==> config.mk <==
export PLATFORM = asap7
export DESIGN_NAME = spell_wb_host_flat
export DESIGN_NICKNAME = d
export VERILOG_FILES = /design/src/rtl/spell_wb_host_pkg.sv /design/src/rtl/spell_wb_host_if.sv /design/src/rtl/spell_wb_host_timeout.sv /design/src/rtl/spell_wb_host.sv /design/src/flat_wrapper.sv
export SDC_FILE = /design/constraint.sdc
export NUM_CORES = 1
export LEC_CHECK = 0
export BUFFER_PORTS_ARGS = -buffer_cell BUFx2_ASAP7_75t_R
export CORE_MARGIN = 1
export CORE_UTILIZATION = 47
export CORNER = BC
export DETAILED_ROUTE_END_ITERATION = 6
export PLACE_DENSITY = 0.81
export SYNTH_ARGS = -nofsm -noshare
export SYNTH_HDL_FRONTEND = slang
export SYNTH_SLANG_ARGS = --single-unit
==> constraint.sdc <==
# times in ps, capacitances in fF
create_clock -name clk -period 240 [get_ports clk]
set_input_delay 72 -clock clk [delete_from_list [all_inputs] [get_ports clk]]
set_output_delay 72 -clock clk [all_outputs]
set_load 2 [all_outputs]
==> src/rtl/spell_wb_host_pkg.sv <==
// Shared register map of the spell core's Wishbone slave and the host FSM state encoding.
package spell_wb_pkg;

    localparam logic [23:0] REG_PC            = 24'h000;
    localparam logic [23:0] REG_SP            = 24'h004;
    localparam logic [23:0] REG_EXEC          = 24'h008;
    localparam logic [23:0] REG_RUN           = 24'h00C;
    localparam logic [23:0] REG_CYCLES_PER_MS = 24'h010;
    localparam logic [23:0] REG_STACK_TOP     = 24'h014;
    localparam logic [23:0] REG_STACK_PUSH    = 24'h018;

    typedef enum logic [2:0] {
        ST_IDLE = 3'd0,
        ST_BUS  = 3'd1,
        ST_GAP  = 3'd2,
        ST_POLL = 3'd3,
        ST_RESP = 3'd4
    } host_state_e;

endpackage

==> src/rtl/spell_wb_host_if.sv <==
// Command/response port (controller is master) and Wishbone classic bus (host is master).
interface spell_wb_host_if;
    logic        cmd_valid;
    logic        cmd_ready;
    logic        cmd_we;
    logic [23:0] cmd_addr;
    logic [31:0] cmd_wdata;
    logic        cmd_wait_sleep;
    logic        rsp_valid;
    logic        rsp_ready;
    logic [31:0] rsp_rdata;
    logic        rsp_err;

    modport master (
        output cmd_valid, cmd_we, cmd_addr, cmd_wdata, cmd_wait_sleep, rsp_ready,
        input  cmd_ready, rsp_valid, rsp_rdata, rsp_err
    );
    modport slave (
        input  cmd_valid, cmd_we, cmd_addr, cmd_wdata, cmd_wait_sleep, rsp_ready,
        output cmd_ready, rsp_valid, rsp_rdata, rsp_err
    );
endinterface

interface spell_wb_bus_if;
    logic        o_wb_cyc;
    logic        o_wb_stb;
    logic        o_wb_we;
    logic [31:0] o_wb_addr;
    logic [31:0] o_wb_data;
    logic        i_wb_ack;
    logic [31:0] i_wb_data;

    modport master (
        output o_wb_cyc, o_wb_stb, o_wb_we, o_wb_addr, o_wb_data,
        input  i_wb_ack, i_wb_data
    );
    modport slave (
        input  o_wb_cyc, o_wb_stb, o_wb_we, o_wb_addr, o_wb_data,
        output i_wb_ack, i_wb_data
    );
endinterface

==> src/rtl/spell_wb_host_timeout.sv <==
// spell_wb_timeout: saturating wait counter; expire_o fires combinationally on the increment that reaches LIMIT.
// No backpressure; clr_i has priority over inc_i.
module spell_wb_timeout #(
    parameter int unsigned LIMIT = 255
) (
    input  logic clk,
    input  logic rst,
    input  logic clr_i,
    input  logic inc_i,
    output logic expire_o
);
    localparam int unsigned CNT_W = $clog2(LIMIT + 1);

    logic [CNT_W-1:0] cnt_q, cnt_d;

    assign expire_o = inc_i && !clr_i && (cnt_q >= CNT_W'(LIMIT - 1));

    always_comb begin
        cnt_d = cnt_q;
        if (clr_i) begin
            cnt_d = '0;
        end else if (inc_i && (cnt_q != CNT_W'(LIMIT))) begin
            cnt_d = cnt_q + 1'b1;
        end
    end

    always_ff @(posedge clk or posedge rst) begin
        if (rst) begin
            cnt_q <= '0;
        end else begin
            cnt_q <= cnt_d;
        end
    end

endmodule

==> src/rtl/spell_wb_host.sv <==
// spell_wb_host: one command -> one single-beat Wishbone cycle, optional REG_RUN poll; response >= 2 cycles after accept,
// cmd_ready low until the response handshake. Bus timeout only when SPELL_WB_HOST_TIMEOUT_EN is defined.
module spell_wb_host
    import spell_wb_pkg::*;
#(
    parameter int unsigned TIMEOUT_CYCLES = 255,
    parameter int unsigned MAX_POLLS      = 1023
) (
    input  logic           clk,
    input  logic           rst,
    spell_wb_host_if.slave cmd_if,
    spell_wb_bus_if.master wb_if
);
    localparam int unsigned POLL_W = $clog2(MAX_POLLS + 1);

    if (TIMEOUT_CYCLES == 0 || MAX_POLLS == 0) begin : g_bad_params
        $error("spell_wb_host: TIMEOUT_CYCLES and MAX_POLLS must be nonzero");
    end

    host_state_e       state_q, state_d;
    logic              we_q, wait_sleep_q;
    logic [23:0]       addr_q;
    logic [31:0]       wdata_q;
    logic [31:0]       rdata_q, rdata_d;
    logic              err_q, err_d;
    logic [POLL_W-1:0] poll_cnt_q, poll_cnt_d;
    logic              accept, in_bus, in_poll, bus_active, expired;

    assign accept     = (state_q == ST_IDLE) && cmd_if.cmd_valid;
    assign in_bus     = (state_q == ST_BUS);
    assign in_poll    = (state_q == ST_POLL);
    assign bus_active = in_bus || in_poll;

`ifdef SPELL_WB_HOST_TIMEOUT_EN
    spell_wb_timeout #(
        .LIMIT (TIMEOUT_CYCLES)
    ) u_timeout (
        .clk      (clk),
        .rst      (rst),
        .clr_i    (!bus_active),
        .inc_i    (bus_active && !wb_if.i_wb_ack),
        .expire_o (expired)
    );
`else
    assign expired = 1'b0;
`endif

    // Bus strobes decode straight from the async-reset state register so reset drops them immediately.
    assign cmd_if.cmd_ready = (state_q == ST_IDLE);
    assign cmd_if.rsp_valid = (state_q == ST_RESP);
    assign cmd_if.rsp_rdata = rdata_q;
    assign cmd_if.rsp_err   = err_q;
    assign wb_if.o_wb_cyc   = bus_active;
    assign wb_if.o_wb_stb   = bus_active;
    assign wb_if.o_wb_we    = in_bus && we_q;
    assign wb_if.o_wb_addr  = in_bus  ? {8'h00, addr_q}  :
                              in_poll ? {8'h00, REG_RUN} : 32'h0;
    assign wb_if.o_wb_data  = (in_bus && we_q) ? wdata_q : 32'h0;

    always_comb begin
        state_d    = state_q;
        rdata_d    = rdata_q;
        err_d      = err_q;
        poll_cnt_d = poll_cnt_q;
        unique case (state_q)
            ST_IDLE: begin
                if (cmd_if.cmd_valid) begin
                    state_d    = ST_BUS;
                    rdata_d    = 32'h0;
                    err_d      = 1'b0;
                    poll_cnt_d = '0;
                end
            end
            ST_BUS: begin
                if (wb_if.i_wb_ack) begin
                    rdata_d = we_q ? 32'h0 : wb_if.i_wb_data;
                    state_d = wait_sleep_q ? ST_GAP : ST_RESP;
                end else if (expired) begin
                    rdata_d = 32'h0;
                    err_d   = 1'b1;
                    state_d = ST_RESP;
                end
            end
            ST_GAP: begin
                state_d = ST_POLL;
            end
            ST_POLL: begin
                if (wb_if.i_wb_ack) begin
                    rdata_d = wb_if.i_wb_data;
                    if (poll_cnt_q != POLL_W'(MAX_POLLS)) begin
                        poll_cnt_d = poll_cnt_q + 1'b1;
                    end
                    if (!wb_if.i_wb_data[0]) begin
                        state_d = ST_RESP;
                    end else if (poll_cnt_d == POLL_W'(MAX_POLLS)) begin
                        err_d   = 1'b1;
                        state_d = ST_RESP;
                    end else begin
                        state_d = ST_GAP;
                    end
                end else if (expired) begin
                    rdata_d = 32'h0;
                    err_d   = 1'b1;
                    state_d = ST_RESP;
                end
            end
            ST_RESP: begin
                if (cmd_if.rsp_ready) begin
                    state_d = ST_IDLE;
                end
            end
            default: begin
                state_d = ST_IDLE;
            end
        endcase
    end

    always_ff @(posedge clk or posedge rst) begin
        if (rst) begin
            state_q      <= ST_IDLE;
            rdata_q      <= 32'h0;
            err_q        <= 1'b0;
            poll_cnt_q   <= '0;
            we_q         <= 1'b0;
            wait_sleep_q <= 1'b0;
            addr_q       <= 24'h0;
            wdata_q      <= 32'h0;
        end else begin
            state_q    <= state_d;
            rdata_q    <= rdata_d;
            err_q      <= err_d;
            poll_cnt_q <= poll_cnt_d;
            if (accept) begin
                we_q         <= cmd_if.cmd_we;
                wait_sleep_q <= cmd_if.cmd_wait_sleep;
                addr_q       <= cmd_if.cmd_addr;
                wdata_q      <= cmd_if.cmd_wdata;
            end
        end
    end

endmodule

==> src/flat_wrapper.sv <==
// flat-port wrapper written by rule: the top's interface ports become plain ports
module spell_wb_host_flat import spell_wb_pkg::*;
#(
    parameter int unsigned TIMEOUT_CYCLES = 255,
    parameter int unsigned MAX_POLLS      = 1023
)
  (clk, rst, cmd_if_cmd_valid, cmd_if_cmd_we, cmd_if_cmd_addr, cmd_if_cmd_wdata, cmd_if_cmd_wait_sleep, cmd_if_rsp_ready, cmd_if_cmd_ready, cmd_if_rsp_valid, cmd_if_rsp_rdata, cmd_if_rsp_err, wb_if_o_wb_cyc, wb_if_o_wb_stb, wb_if_o_wb_we, wb_if_o_wb_addr, wb_if_o_wb_data, wb_if_i_wb_ack, wb_if_i_wb_data);
  spell_wb_host_if cmd_if_i ();
  spell_wb_bus_if wb_if_i ();
  input  logic clk;
  input  logic rst;
  input wire logic [$bits(cmd_if_i.cmd_valid)-1:0] cmd_if_cmd_valid;
  input wire logic [$bits(cmd_if_i.cmd_we)-1:0] cmd_if_cmd_we;
  input wire logic [$bits(cmd_if_i.cmd_addr)-1:0] cmd_if_cmd_addr;
  input wire logic [$bits(cmd_if_i.cmd_wdata)-1:0] cmd_if_cmd_wdata;
  input wire logic [$bits(cmd_if_i.cmd_wait_sleep)-1:0] cmd_if_cmd_wait_sleep;
  input wire logic [$bits(cmd_if_i.rsp_ready)-1:0] cmd_if_rsp_ready;
  output wire logic [$bits(cmd_if_i.cmd_ready)-1:0] cmd_if_cmd_ready;
  output wire logic [$bits(cmd_if_i.rsp_valid)-1:0] cmd_if_rsp_valid;
  output wire logic [$bits(cmd_if_i.rsp_rdata)-1:0] cmd_if_rsp_rdata;
  output wire logic [$bits(cmd_if_i.rsp_err)-1:0] cmd_if_rsp_err;
  output wire logic [$bits(wb_if_i.o_wb_cyc)-1:0] wb_if_o_wb_cyc;
  output wire logic [$bits(wb_if_i.o_wb_stb)-1:0] wb_if_o_wb_stb;
  output wire logic [$bits(wb_if_i.o_wb_we)-1:0] wb_if_o_wb_we;
  output wire logic [$bits(wb_if_i.o_wb_addr)-1:0] wb_if_o_wb_addr;
  output wire logic [$bits(wb_if_i.o_wb_data)-1:0] wb_if_o_wb_data;
  input wire logic [$bits(wb_if_i.i_wb_ack)-1:0] wb_if_i_wb_ack;
  input wire logic [$bits(wb_if_i.i_wb_data)-1:0] wb_if_i_wb_data;
  assign cmd_if_i.cmd_valid = cmd_if_cmd_valid;
  assign cmd_if_i.cmd_we = cmd_if_cmd_we;
  assign cmd_if_i.cmd_addr = cmd_if_cmd_addr;
  assign cmd_if_i.cmd_wdata = cmd_if_cmd_wdata;
  assign cmd_if_i.cmd_wait_sleep = cmd_if_cmd_wait_sleep;
  assign cmd_if_i.rsp_ready = cmd_if_rsp_ready;
  assign cmd_if_cmd_ready = cmd_if_i.cmd_ready;
  assign cmd_if_rsp_valid = cmd_if_i.rsp_valid;
  assign cmd_if_rsp_rdata = cmd_if_i.rsp_rdata;
  assign cmd_if_rsp_err = cmd_if_i.rsp_err;
  assign wb_if_o_wb_cyc = wb_if_i.o_wb_cyc;
  assign wb_if_o_wb_stb = wb_if_i.o_wb_stb;
  assign wb_if_o_wb_we = wb_if_i.o_wb_we;
  assign wb_if_o_wb_addr = wb_if_i.o_wb_addr;
  assign wb_if_o_wb_data = wb_if_i.o_wb_data;
  assign wb_if_i.i_wb_ack = wb_if_i_wb_ack;
  assign wb_if_i.i_wb_data = wb_if_i_wb_data;
  spell_wb_host #(.TIMEOUT_CYCLES(TIMEOUT_CYCLES), .MAX_POLLS(MAX_POLLS)) u_core (.clk(clk), .rst(rst), .cmd_if(cmd_if_i), .wb_if(wb_if_i));
endmodule
==> impl_metrics.py, run 1 <==
metrics = {
    "timing": {
        "hold_ws_ps": 34.3,
        "fmax_mhz": 3630,
        "finalSetupViolations": 85,
        "worst_slack_ps": -35.2,
        "finalHoldViolations": 0,
        "fin_worst_skew_ps": 3.62,
        "slew-limit-headroom": 0.744,
        "fin_crit_sh": 1.15,
        "worst_pin_slew_ps": 82.0,
        "grt_setup_unrepaired": "yes",
        "period_minus_slack_ps": 275,
        "slew_viol_final": 0,
    },
    "power": {
        "power.share.switching": 0.398,
        "power-per-cell-area_mw_per_mm2": 37200,
        "p_int_w": 0.00231,
        "switchingPower_w": 0.00153,
        "p_comb_frac": 0.585,
        "pwr-share-seq": 0.324,
        "vdd_ir_drop_max_mv": 9.78,
        "p_clk_frac": 0.090,
        "power.leakage_nw": 53.5,
    },
    "synthesis": {
        "ys_ff_latch": 104,
        "syn_inst": 516,
        "synth_warnings": 1,
        "syn-cell-area_um2": 75.1,
        "synthDistinctLibCells": 31,
        "seq_area_frac_synth": 0.525,
        "syn_area_per_cell_um2": 0.145,
    },
    "finish": {
        "area.growth.synth_to_final_pct": 37.3,
        "fin_util": 0.659,
        "n_antenna_cell": 0,
        "fin_nets": 930,
        "final_layout_size_suffix_gt1_frac": 0.434,
    },
    "clock_network": {
        "cts_tree": "built",
        "cts_buffers": 9,
        "cts_sinks": 104,
        "cts.htree.levels": 3,
        "cts-root-buf": "BUFx4",
        "cts.path.max_buffers": 2,
        "holdBufCountCts": 0,
        "clk_latency_ps": 49,
        "clk_pin_slew_ps": 22,
    },
    "grt": {
        "grt_pass1_vias": 5444,
        "track_usage": 0.0971,
        "grt_max_degree": 35,
        "gr-total-overflow": 0,
        "grt_pass1_wl_mm": 2.67,
    },
    "floorplanning": {
        "num_rows": 46,
        "start_util": 0.480,
        "die_w_um": 14.6,
        "core_area_um2": 156,
        "fp.dieH_um": 14.6,
        "dieArea_um2": 214,
        "ioPinCount": 197,
    },
    "critical_path": {
        "cpMaxStageDelayCell": "DFFASRHQNx1",
        "worstPathCellList": "INVx2, OR3x2, OR2x6, BUFx12f, NOR2x1, BUFx3",
        "path_class": "register to output port",
        "startpoint_type": "register",
        "worstPathArrival_ps": 203,
        "required_ps": 168,
        "rr_worst_depth": 11,
        "cp-end-kind": "output port",
        "critical_path_depth": 6,
        "worst-path-buf-inv": 3,
        "cp_slowest_stage_delay_ps": 48,
        "critical-path-top-delay-family": "simple AND/OR/NAND/NOR gates",
        "cp_max_fo": 7,
    },
    "worst_hold_path": {
        "hold_depth": 2,
        "hold_path.class": "input port to register",
    },
    "drt": {
        "post_drt_wl_per_cell_um": 1.89,
        "drt_iter0_markers": 127,
        "drtPass1Iterations": 3,
        "drc": 0,
        "drt_wl_total_mm": 1.76,
        "num_vias": 5981,
        "ant_nets": 0,
        "routed_via_density": 6.42,
    },
    "placement": {
        "place_congestion": 0.585,
        "portBuffers": 188,
        "dpl.hpwl_mm": 1.29,
    },
    "job": {
        "maxCapViolCount": 0,
    },
    "status": {
        "violations": "setup timing",
        "outcome": "finished, violations left",
    },
}
## through the flow
| stage | setup slack (ps) | instances | cell area, um^2 | power, W | setup TNS (ps) |
|---|---|---|---|---|---|
| floorplan | -7.40 | 626 | 80.2 | 0.00265 | -160 |
| global placement | 10.5 | 885 | 95.8 | 0.00310 | 0 |
| detailed placement | 6.60 | 885 | 95.8 | 0.00312 | 0 |
| CTS | -33.1 | 912 | 101 | 0.00367 | -1604 |
| global route | -41.1 | 931 | 103 | 0.00395 | -2302 |
| finish | -35.2 | 931 | 103 | 0.00383 | -1762 |
## state kept, by name (all words and copies together), names as in the netlist
register and count:
u_core.addr_q 24, u_core.cmd_if.rsp_err 1, u_core.cmd_if.rsp_rdata 32, u_core.poll_cnt_q 10, u_core.state_q 3, u_core.wait_sleep_q 1
u_core.wdata_q 32, u_core.we_q 1
## path summary, 6_finish.rpt
path	startpoint	end	slack, ps
worst max-delay path	u_core.state_q[1]$_DFFE_PP0P_	wb_if_o_wb_data[14]	-35
worst min-delay path	cmd_if_cmd_addr[9]	u_core.addr_q[9]$_DFFE_PP0P_	34
worst max register to register	u_core.state_q[1]$_DFFE_PP0P_	u_core.cmd_if.rsp_rdata[0]$_DFFE_PP0P_	-12
worst min register to register	u_core.we_q$_DFFE_PP0P_	u_core.we_q$_DFFE_PP0P_	44
max in group asynchronous	rst	u_core.cmd_if.rsp_rdata[4]$_DFFE_PP0P_	138
min in group asynchronous	rst	u_core.cmd_if.rsp_rdata[26]$_DFFE_PP0P_	37
## layer usage
layer | up-vias | track usage | routed length, um | part of all wire
M7 | - | 0 | 0 | 0
M6 | 0 | 0 | 0 | 0
M5 | 2 | 0.0361 | 102 | 0.058
M4 | 126 | 0.0385 | 243 | 0.14
M3 | 512 | 0.187 | 837 | 0.47
M2 | 3153 | 0.217 | 581 | 0.33
M1 | 2188 | - | - | -
## Yosys cell counts, drive strengths merged
cell type	n	share of area
AOI211	1	0.0023
BUF	44	0.045
AND3	35	0.041
TIELO	1	0.00058
AND4	3	0.0041
NOR3	2	0.0043
OAI21	6	0.0093
OR5	2	0.0031
XNOR2	1	0.0021
DFFASRHQN	104	0.53
AND2	2	0.0031
TIEHI	1	0.00058
NOR2	58	0.068
OA21	69	0.094
OA211	2	0.0031
AO21	41	0.048
OAI22	7	0.014
OR2	2	0.0023
OR4	2	0.0027
NAND2	63	0.074
AOI22	1	0.0019
OR3	10	0.012
AOI21	5	0.0078
AO32	1	0.0016
INV	53	0.031
## cells by family (layout without fill, tap and decap cells)
kind of cell / after synthesis / in the layout / synth area share
buffers and inverters: 97 / 309 / 0.0763
DFF: 104 / 104 / 0.525
other: 2 / 112 / 0.00117
and+or+nand+nor: 179 / 180 / 0.214
xor gates and xnor gates: 1 / 1 / 0.00214
AOI/OAI and AO/OA: 133 / 133 / 0.181
## area by class of cell
type,count,area [um^2]
clock buffer,13,1.37
timing repair buffer,241,20.7
tap,92,2.68
sequential,104,39.4
tie,112,4.90
inverter,53,2.48
clock inverter,2,0.175
multi-input combinational,314,31.3
fill,766,53.2
## timing repair
item | CTS | global route
resized for setup | 68 | 24
cloned | 2 | 4
pin swaps | 3 | 16
endpoints found under the hold margin | 0 | 0
endpoints found under the setup margin | 60 | 99
setup buffers | 11 | 15
## layout by cell type, fill, tap and decap left out, types with 2 or more instances in the layout
cell / synthesis / routed
BUFx2: 41 / 152
DFFASRHQNx1: 104 / 104
TIEHIx1: 1 / 104
BUFx3: 1 / 70
OA21x2: 69 / 69
NAND2x1: 62 / 60
INVx1: 52 / 47
AO21x1: 41 / 41
NOR2x1: 58 / 39
AND3x1: 35 / 35
NOR2x2: 0 / 19
BUFx6f: 2 / 13
BUFx4: 0 / 9
OR3x1: 9 / 8
TIELOx1: 1 / 8
OAI22x1: 7 / 7
OAI21x1: 6 / 6
AOI21x1: 5 / 5
BUFx12f: 0 / 5
NAND2x2: 1 / 3
OR3x2: 1 / 3
INVx2: 0 / 3
AND4x1: 3 / 3
INVx4: 1 / 2
OR4x1: 2 / 2
INVx3: 0 / 2
NOR3x1: 2 / 2
OA211x2: 2 / 2
OR5x1: 2 / 2
BUFx4f: 0 / 2
## power groups by stage
stage	sequential [W]	combinational, W	clock (W)
2_1_floorplan	0.00122	0.00143	0
3_3_place_gp	0.00124	0.00185	0
3_5_place_dp	0.00125	0.00188	0
4_1_cts	0.00123	0.00209	0.000350
5_1_grt	0.00126	0.00233	0.000368
6_report	0.00124	0.00224	0.000346
Note: power is estimated with default switching activity, not from simulation.
==> run 2: changes to the inputs <==
- CORE_ASPECT_RATIO: not set -> 0.9
==> run 2 against run 1 <==
  * The run still ends with setup timing unresolved
  * Combinational power shrank 8%
  * Clock skew grew 0.31 ps
  * Total power shrank 4.9%
  * Register-to-register slack gained 22 ps
  * Largest power group unchanged
==> impl_metrics.py, run 2 (same netlist as run 1, synthesis figures left out) <==
metrics = {
    "floorplanning": {
        "start_util": 0.476,
        "dieArea_um2": 214,
        "die_w_um": 15.3,
        "core_area_um2": 158,
        "ioPinCount": 197,
        "fp.dieH_um": 14.0,
        "num_rows": 44,
    },
    "finish": {
        "multi_input_comb_area_um2": 30.3,
        "final_common_cell": "BUFx2",
        "fin_nets": 920,
        "area.growth.synth_to_final_pct": 33.7,
        "seqCellArea_um2": 39.4,
        "final_cell_mix": "173 x BUFx2, 104 x DFFASRHQNx1, 104 x TIEHIx1, 69 x OA21x2, 60 x NAND2x1",
        "fin_area_um2": 100,
        "final_layout_size_suffix_gt1_frac": 0.410,
        "n_antenna_cell": 0,
        "fin_util": 0.636,
        "fill_cells": 810,
    },
    "clock_network": {
        "cts_sinks": 104,
        "cts_tree": "built",
        "clk_latency_ps": 50,
        "holdBufCountCts": 0,
        "cts_buffers": 9,
        "cts.htree.levels": 3,
        "cts-root-buf": "BUFx4",
        "cts.path.max_buffers": 2,
        "clk_pin_slew_ps": 22,
    },
    "timing": {
        "finalHoldViolations": 0,
        "worst_pin_slew_ps": 115,
        "slew-limit-headroom": 0.641,
        "fin_crit_sh": 1.15,
        "finalSetupViolations": 55,
        "slew_viol_final": 0,
        "grt_setup_unrepaired": "yes",
        "period_minus_slack_ps": 275,
        "fin_worst_skew_ps": 3.93,
        "fmax_mhz": 3630,
        "worst_slack_ps": -35.1,
    },
    "critical_path": {
        "cp_max_fo": 7,
        "worstPathArrival_ps": 203,
        "startpoint_type": "register",
        "cp-end-kind": "output port",
        "path_class": "register to output port",
        "reg2reg_to": "u_core.poll_cnt_q[1]$_DFFE_PP0P_",
        "required_ps": 168,
        "rrSetupSlack_ps": 10,
        "r2r-start": "u_core.state_q[0]$_DFFE_PP0P_",
        "rr_worst_depth": 8,
    },
    "worst_hold_path": {
        "hold_path.class": "input port to async pin",
    },
    "placement": {
        "dpl.hpwl_mm": 1.22,
        "place_congestion": 0.595,
        "portBuffers": 188,
        "placed_area_um2": 95.0,
    },
    "power": {
        "vdd_ir_drop_max_mv": 8.26,
        "power.leakage_nw": 50.7,
        "power-per-cell-area_mw_per_mm2": 36300,
    },
    "job": {
        "maxCapViolCount": 0,
    },
    "grt": {
        "gr-total-overflow": 0,
        "grt_max_degree": 52,
        "grt_pass1_wl_mm": 2.53,
        "track_usage": 0.0923,
        "grt_pass1_vias": 5377,
    },
    "drt": {
        "ant_nets": 0,
        "routed_via_density": 6.31,
        "post_drt_wl_per_cell_um": 1.77,
        "drt_iter0_markers": 188,
        "drtPass1Iterations": 4,
        "num_vias": 5789,
        "drc": 0,
        "drt_wl_total_mm": 1.63,
    },
    "status": {
        "violations": "setup timing",
        "outcome": "finished, violations left",
    },
}
## run 2: cell count changes in the layout (fill, tap and decap cells not counted), moves of 2 or more
cell,previous run,this run
BUFx12f,5,3
BUFx2,152,173
BUFx3,70,45
NOR2x1,39,53
NOR2x2,19,5
## run 2: power breakdown
group / internal [W] / switching, W / leakage [nW]
clock network: 0.000139 / 0.000210 / 1.23
registers: 0.00102 / 0.000211 / 12.0
logic: 0.00104 / 0.00103 / 37.5
total: 0.00219 / 0.00145 / 50.7
## run 2: stage by stage
stage	TNS [ps]	hold WS (ps)	std cells	total power, W	setup slack, ps
final	-1723	32.2	918	0.00365	-35.1
after CTS	-1846	30.3	901	0.00358	-36.5
after global routing	-2143	29.5	918	0.00377	-41.8
after global placement	0	42.2	876	0.00307	8.61
after detailed placement	0	42.3	876	0.00309	3.84
after floorplan	-160	40.0	626	0.00265	-7.40
## run 2: how the worst max path moves through the flow
stage / depth (start not counted) / end / startpoint / slack, ps
after CTS: 6 / wb_if_o_wb_data[27] / u_core.state_q[2]$_DFFE_PP0P_ / -36
after floorplan: 6 / wb_if_o_wb_data[12] / u_core.state_q[2]$_DFFE_PP0P_ / -7
after global placement: 6 / wb_if_o_wb_data[29] / u_core.state_q[1]$_DFFE_PP0P_ / 9
after global routing: 6 / wb_if_o_wb_data[30] / u_core.state_q[2]$_DFFE_PP0P_ / -42
after detailed placement: 6 / wb_if_o_wb_data[30] / u_core.state_q[1]$_DFFE_PP0P_ / 4
final: 6 / wb_if_o_wb_data[30] / u_core.state_q[2]$_DFFE_PP0P_ / -35
## run 2: routing by layer
layer	GRT usage	wire length, um	up-vias
M7	0	0	-
M3	0.167	746	418
M6	0	2	0
M1	-	-	2167
M4	0.0298	186	134
M2	0.205	550	3068
M5	0.0578	144	2
## run 2: layout make-up
type	instances	area share
Clock buffer	12	0.0129
Clock inverter	4	0.00320
Inverter	53	0.0245
Multi-Input combinational cell	313	0.302
Sequential cell	104	0.393
Tap cell	88	0.0256
Tie cell	112	0.0488
Timing Repair Buffer	232	0.190
## run 2: timing repair
action / 4_1_cts / 5_1_grt
pin swaps: 1 / 3
endpoints found under the setup margin: 59 / 63
setup buffers: 6 / 18
gates resized for setup: 43 / 6
gates cloned: 4 / 0
## run 2: critical path, stage by stage (launching register included)
cell and delay (ps):
DFFASRHQNx1 48, INVx2 10, OR3x2 28, OR2x6 24
BUFx6f 18, NOR2x1 8, BUFx2 16
==> run 3: changes to the inputs <==
- ABC_AREA: not set -> 1
- SKIP_LAST_GASP: not set -> 1
==> run 3 against run 2 <==
  * The flow still finishes with violations (setup timing)
  * Maximum frequency grew 0.19%
  * Critical path depth up 1
  * Sequential power decreased by 6%
  * Critical endpoint is now wb_if_o_wb_data[24]
  * Critical path type unchanged
  * Clock power rose by 4%
  * Synthesized area barely moved
  * Clock skew up 0.29 ps
==> impl_metrics.py, run 3 <==
metrics = {
    "synthesis": {
        "synth_comb_area_leader": "simple AND/OR/NAND/NOR gates",
        "synthSimpleGateAreaFrac": 0.227,
        "synthTopCellsByArea": "DFFASRHQNx1 52%, NOR2x1 14%, AO21x1 12%, AND3x1 5.0%, INVx1 3.6%",
        "synth.most_common_cell": "NOR2x1",
        "synth_warnings": 1,
        "ys_ff_latch": 104,
        "synthArstFlopShare": 1.00,
        "syn_inst": 527,
        "synth_flop_cell": "DFFASRHQNx1",
        "synthDistinctLibCells": 29,
        "synth_top_area_share": 0.525,
        "syn-cell-area_um2": 75.1,
        "synth_area_leader_cell": "DFFASRHQNx1",
        "synth-xor-area-share": 0.00854,
        "synth_top_cells_by_count": "120 x NOR2x1, 104 x DFFASRHQNx1, 100 x AO21x1",
        "syn_area_per_cell_um2": 0.143,
        "synth_compound_area_frac": 0.165,
        "synthAdderAreaFrac": 0,
        "seq_area_frac_synth": 0.525,
    },
    "floorplanning": {
        "core_area_um2": 158,
        "num_rows": 44,
        "dieArea_um2": 215,
        "fp.dieH_um": 14.0,
        "die_w_um": 15.3,
        "ioPinCount": 197,
        "start_util": 0.476,
    },
    "drt": {
        "dr_wl_m3_um": 761,
        "drt_iter0_markers": 197,
        "drc": 0,
        "post_drt_wl_per_cell_um": 1.85,
        "routed_via_density": 6.22,
        "drt_wl_total_mm": 1.73,
        "wl_m2_um": 592,
        "num_vias": 5818,
        "ant_nets": 0,
        "drtPass1Iterations": 3,
        "route.m4.wl_um": 219,
    },
    "power": {
        "vdd_ir_drop_max_mv": 8.76,
        "power-per-cell-area_mw_per_mm2": 31400,
        "power.share.switching": 0.412,
        "p_comb_frac": 0.533,
        "p_int_w": 0.00192,
        "power.leakage_nw": 52.5,
        "p_clk_frac": 0.111,
        "pwr-share-seq": 0.356,
        "switchingPower_w": 0.00134,
        "power_w": 0.00326,
    },
    "critical_path": {
        "cp_slowest_stage_delay_ps": 47,
        "critical-path-top-delay-family": "buffers and inverters",
        "rrSetupSlack_ps": 5,
        "cp-end-kind": "output port",
        "worstPathArrival_ps": 203,
        "cpMaxStageDelayCell": "DFFASRHQNx1",
        "worstPathCellList": "INVx1, NOR2x1, AND3x4, INVx6, BUFx12f, NOR2x2, BUFx3",
        "path_class": "register to output port",
        "cp_max_fo": 6,
        "worst-path-buf-inv": 4,
        "startpoint_type": "register",
        "required_ps": 168,
    },
    "timing": {
        "finalHoldViolations": 0,
        "period_minus_slack_ps": 275,
        "worst_pin_slew_ps": 95.7,
        "finalSetupViolations": 57,
        "fin_worst_skew_ps": 4.22,
        "grt_setup_unrepaired": "yes",
        "slew-limit-headroom": 0.701,
        "fmax_mhz": 3640,
        "fin_crit_sh": 1.14,
        "slew_viol_final": 0,
        "worst_slack_ps": -34.6,
    },
    "job": {
        "maxCapViolCount": 0,
    },
    "finish": {
        "final_cell_mix": "153 x BUFx2, 104 x DFFASRHQNx1, 104 x TIEHIx1, 99 x AO21x1, 93 x NOR2x1",
        "final_layout_size_suffix_gt1_frac": 0.360,
        "instances_no_fill": 935,
        "final_common_cell": "BUFx2",
        "fin_nets": 937,
        "n_antenna_cell": 0,
        "area.growth.synth_to_final_pct": 38.4,
    },
    "clock_network": {
        "clk_pin_slew_ps": 22,
        "cts.htree.levels": 3,
        "clk_latency_ps": 50,
        "cts.path.max_buffers": 2,
        "cts_buffers": 9,
        "cts_sinks": 104,
        "cts_tree": "built",
        "cts-root-buf": "BUFx4",
    },
    "worst_hold_path": {
        "hold_path.class": "input port to async pin",
    },
    "status": {
        "violations": "setup timing",
        "outcome": "finished, violations left",
    },
    "grt": {
        "grt_pass1_vias": 5418,
        "grt_max_degree": 57,
        "gr-total-overflow": 0,
        "grt_pass1_wl_mm": 2.67,
        "track_usage": 0.0972,
    },
    "placement": {
        "portBuffers": 188,
        "place_congestion": 0.569,
        "dpl.cell_count": 901,
        "dpl.hpwl_mm": 1.25,
    },
}
[run 3: cell count changes in the layout (fill, tap and decap cells not counted), moves of 6 or more]
cell	before	now
NOR2x2	5	30
BUFx3	45	53
BUFx2	173	153
NAND2x1	60	13
BUFx6f	12	18
INVx1	47	58
NOR2x1	53	93
OR3x1	8	0
OA21x2	69	4
AO21x1	41	99
[run 3: what timing repair did]
item / in CTS / in global routing
pin swaps: 3 / 2
hold buffers: 0 / 0
setup buffers: 10 / 2
gates cloned: 4 / 2
setup endpoints to repair: 57 / 83
gates resized for setup: 98 / 22
[run 3: final cells by class]
| type | instances | area (um^2) |
|---|---|---|
| fill | 800 | 53.8 |
| sequential | 104 | 39.4 |
| multi-input combinational | 321 | 32.1 |
| timing repair buffer | 231 | 20.1 |
| tie | 112 | 4.90 |
| inverter | 63 | 2.97 |
| tap | 88 | 2.57 |
| clock buffer | 11 | 1.17 |
| clock inverter | 5 | 0.700 |
[run 3: kinds of logic after synthesis]
kind of cell	Yosys count
simple gates	188
compound gates	129
flops	104
buf+inv	100
xor+xnor	4
other cells	2
[run 3: power groups by stage]
stage	sequential [W]	clock [W]	combinational [W]
after global routing	0.00118	0.000383	0.00181
final	0.00116	0.000361	0.00174
after CTS	0.00115	0.000365	0.00168
after floorplan	0.00113	0	0.00116
after global placement	0.00114	0	0.00146
after detailed placement	0.00115	0	0.00147
[run 3: worst paths after layout]
check                                                        from                                       to  cells after the start
worst min-delay path                                          rst  u_core.cmd_if.rsp_rdata[27]$_DFFE_PP0P_                      2
max in group asynchronous                                     rst         u_core.poll_cnt_q[4]$_DFFE_PP0P_                      3
worst max-delay path                u_core.state_q[2]$_DFFE_PP0P_                      wb_if_o_wb_data[24]                      7
min in group clk                              cmd_if_cmd_wdata[5]            u_core.wdata_q[5]$_DFFE_PP0P_                      2
worst max register to register      u_core.state_q[1]$_DFFE_PP0P_   u_core.cmd_if.rsp_rdata[5]$_DFFE_PP0P_                      9
worst min register to register  u_core.cmd_if.rsp_err$_DFFE_PP0P_        u_core.cmd_if.rsp_err$_DFFE_PP0P_                      1
[run 3: per-stage QoR]
stage / area (um^2) / setup TNS (ps) / hold slack [ps] / setup slack (ps) / utilization
after CTS: 103 / -1583 / 28.2 / -33.1 / 0.650
after detailed placement: 96.0 / 0 / 40.4 / 7.76 / 0.608
final: 104 / -1695 / 29.0 / -34.6 / 0.659
after floorplan: 80.0 / -277 / 38.2 / -9.23 / -
after global routing: 104 / -2174 / 26.8 / -42.6 / 0.659
after global placement: 96.0 / 0 / 41.6 / 11.2 / 0.608
[run 3: layer usage]
| layer | GRT usage | share of wire | up-vias |
|---|---|---|---|
| M5 | 0.0576 | 0.091 | 2 |
| M2 | 0.221 | 0.34 | 3042 |
| M1 | - | - | 2186 |
| M4 | 0.0357 | 0.13 | 155 |
| M7 | 0 | 0 | - |
| M3 | 0.170 | 0.44 | 431 |
| M6 | 0 | 0 | 2 |
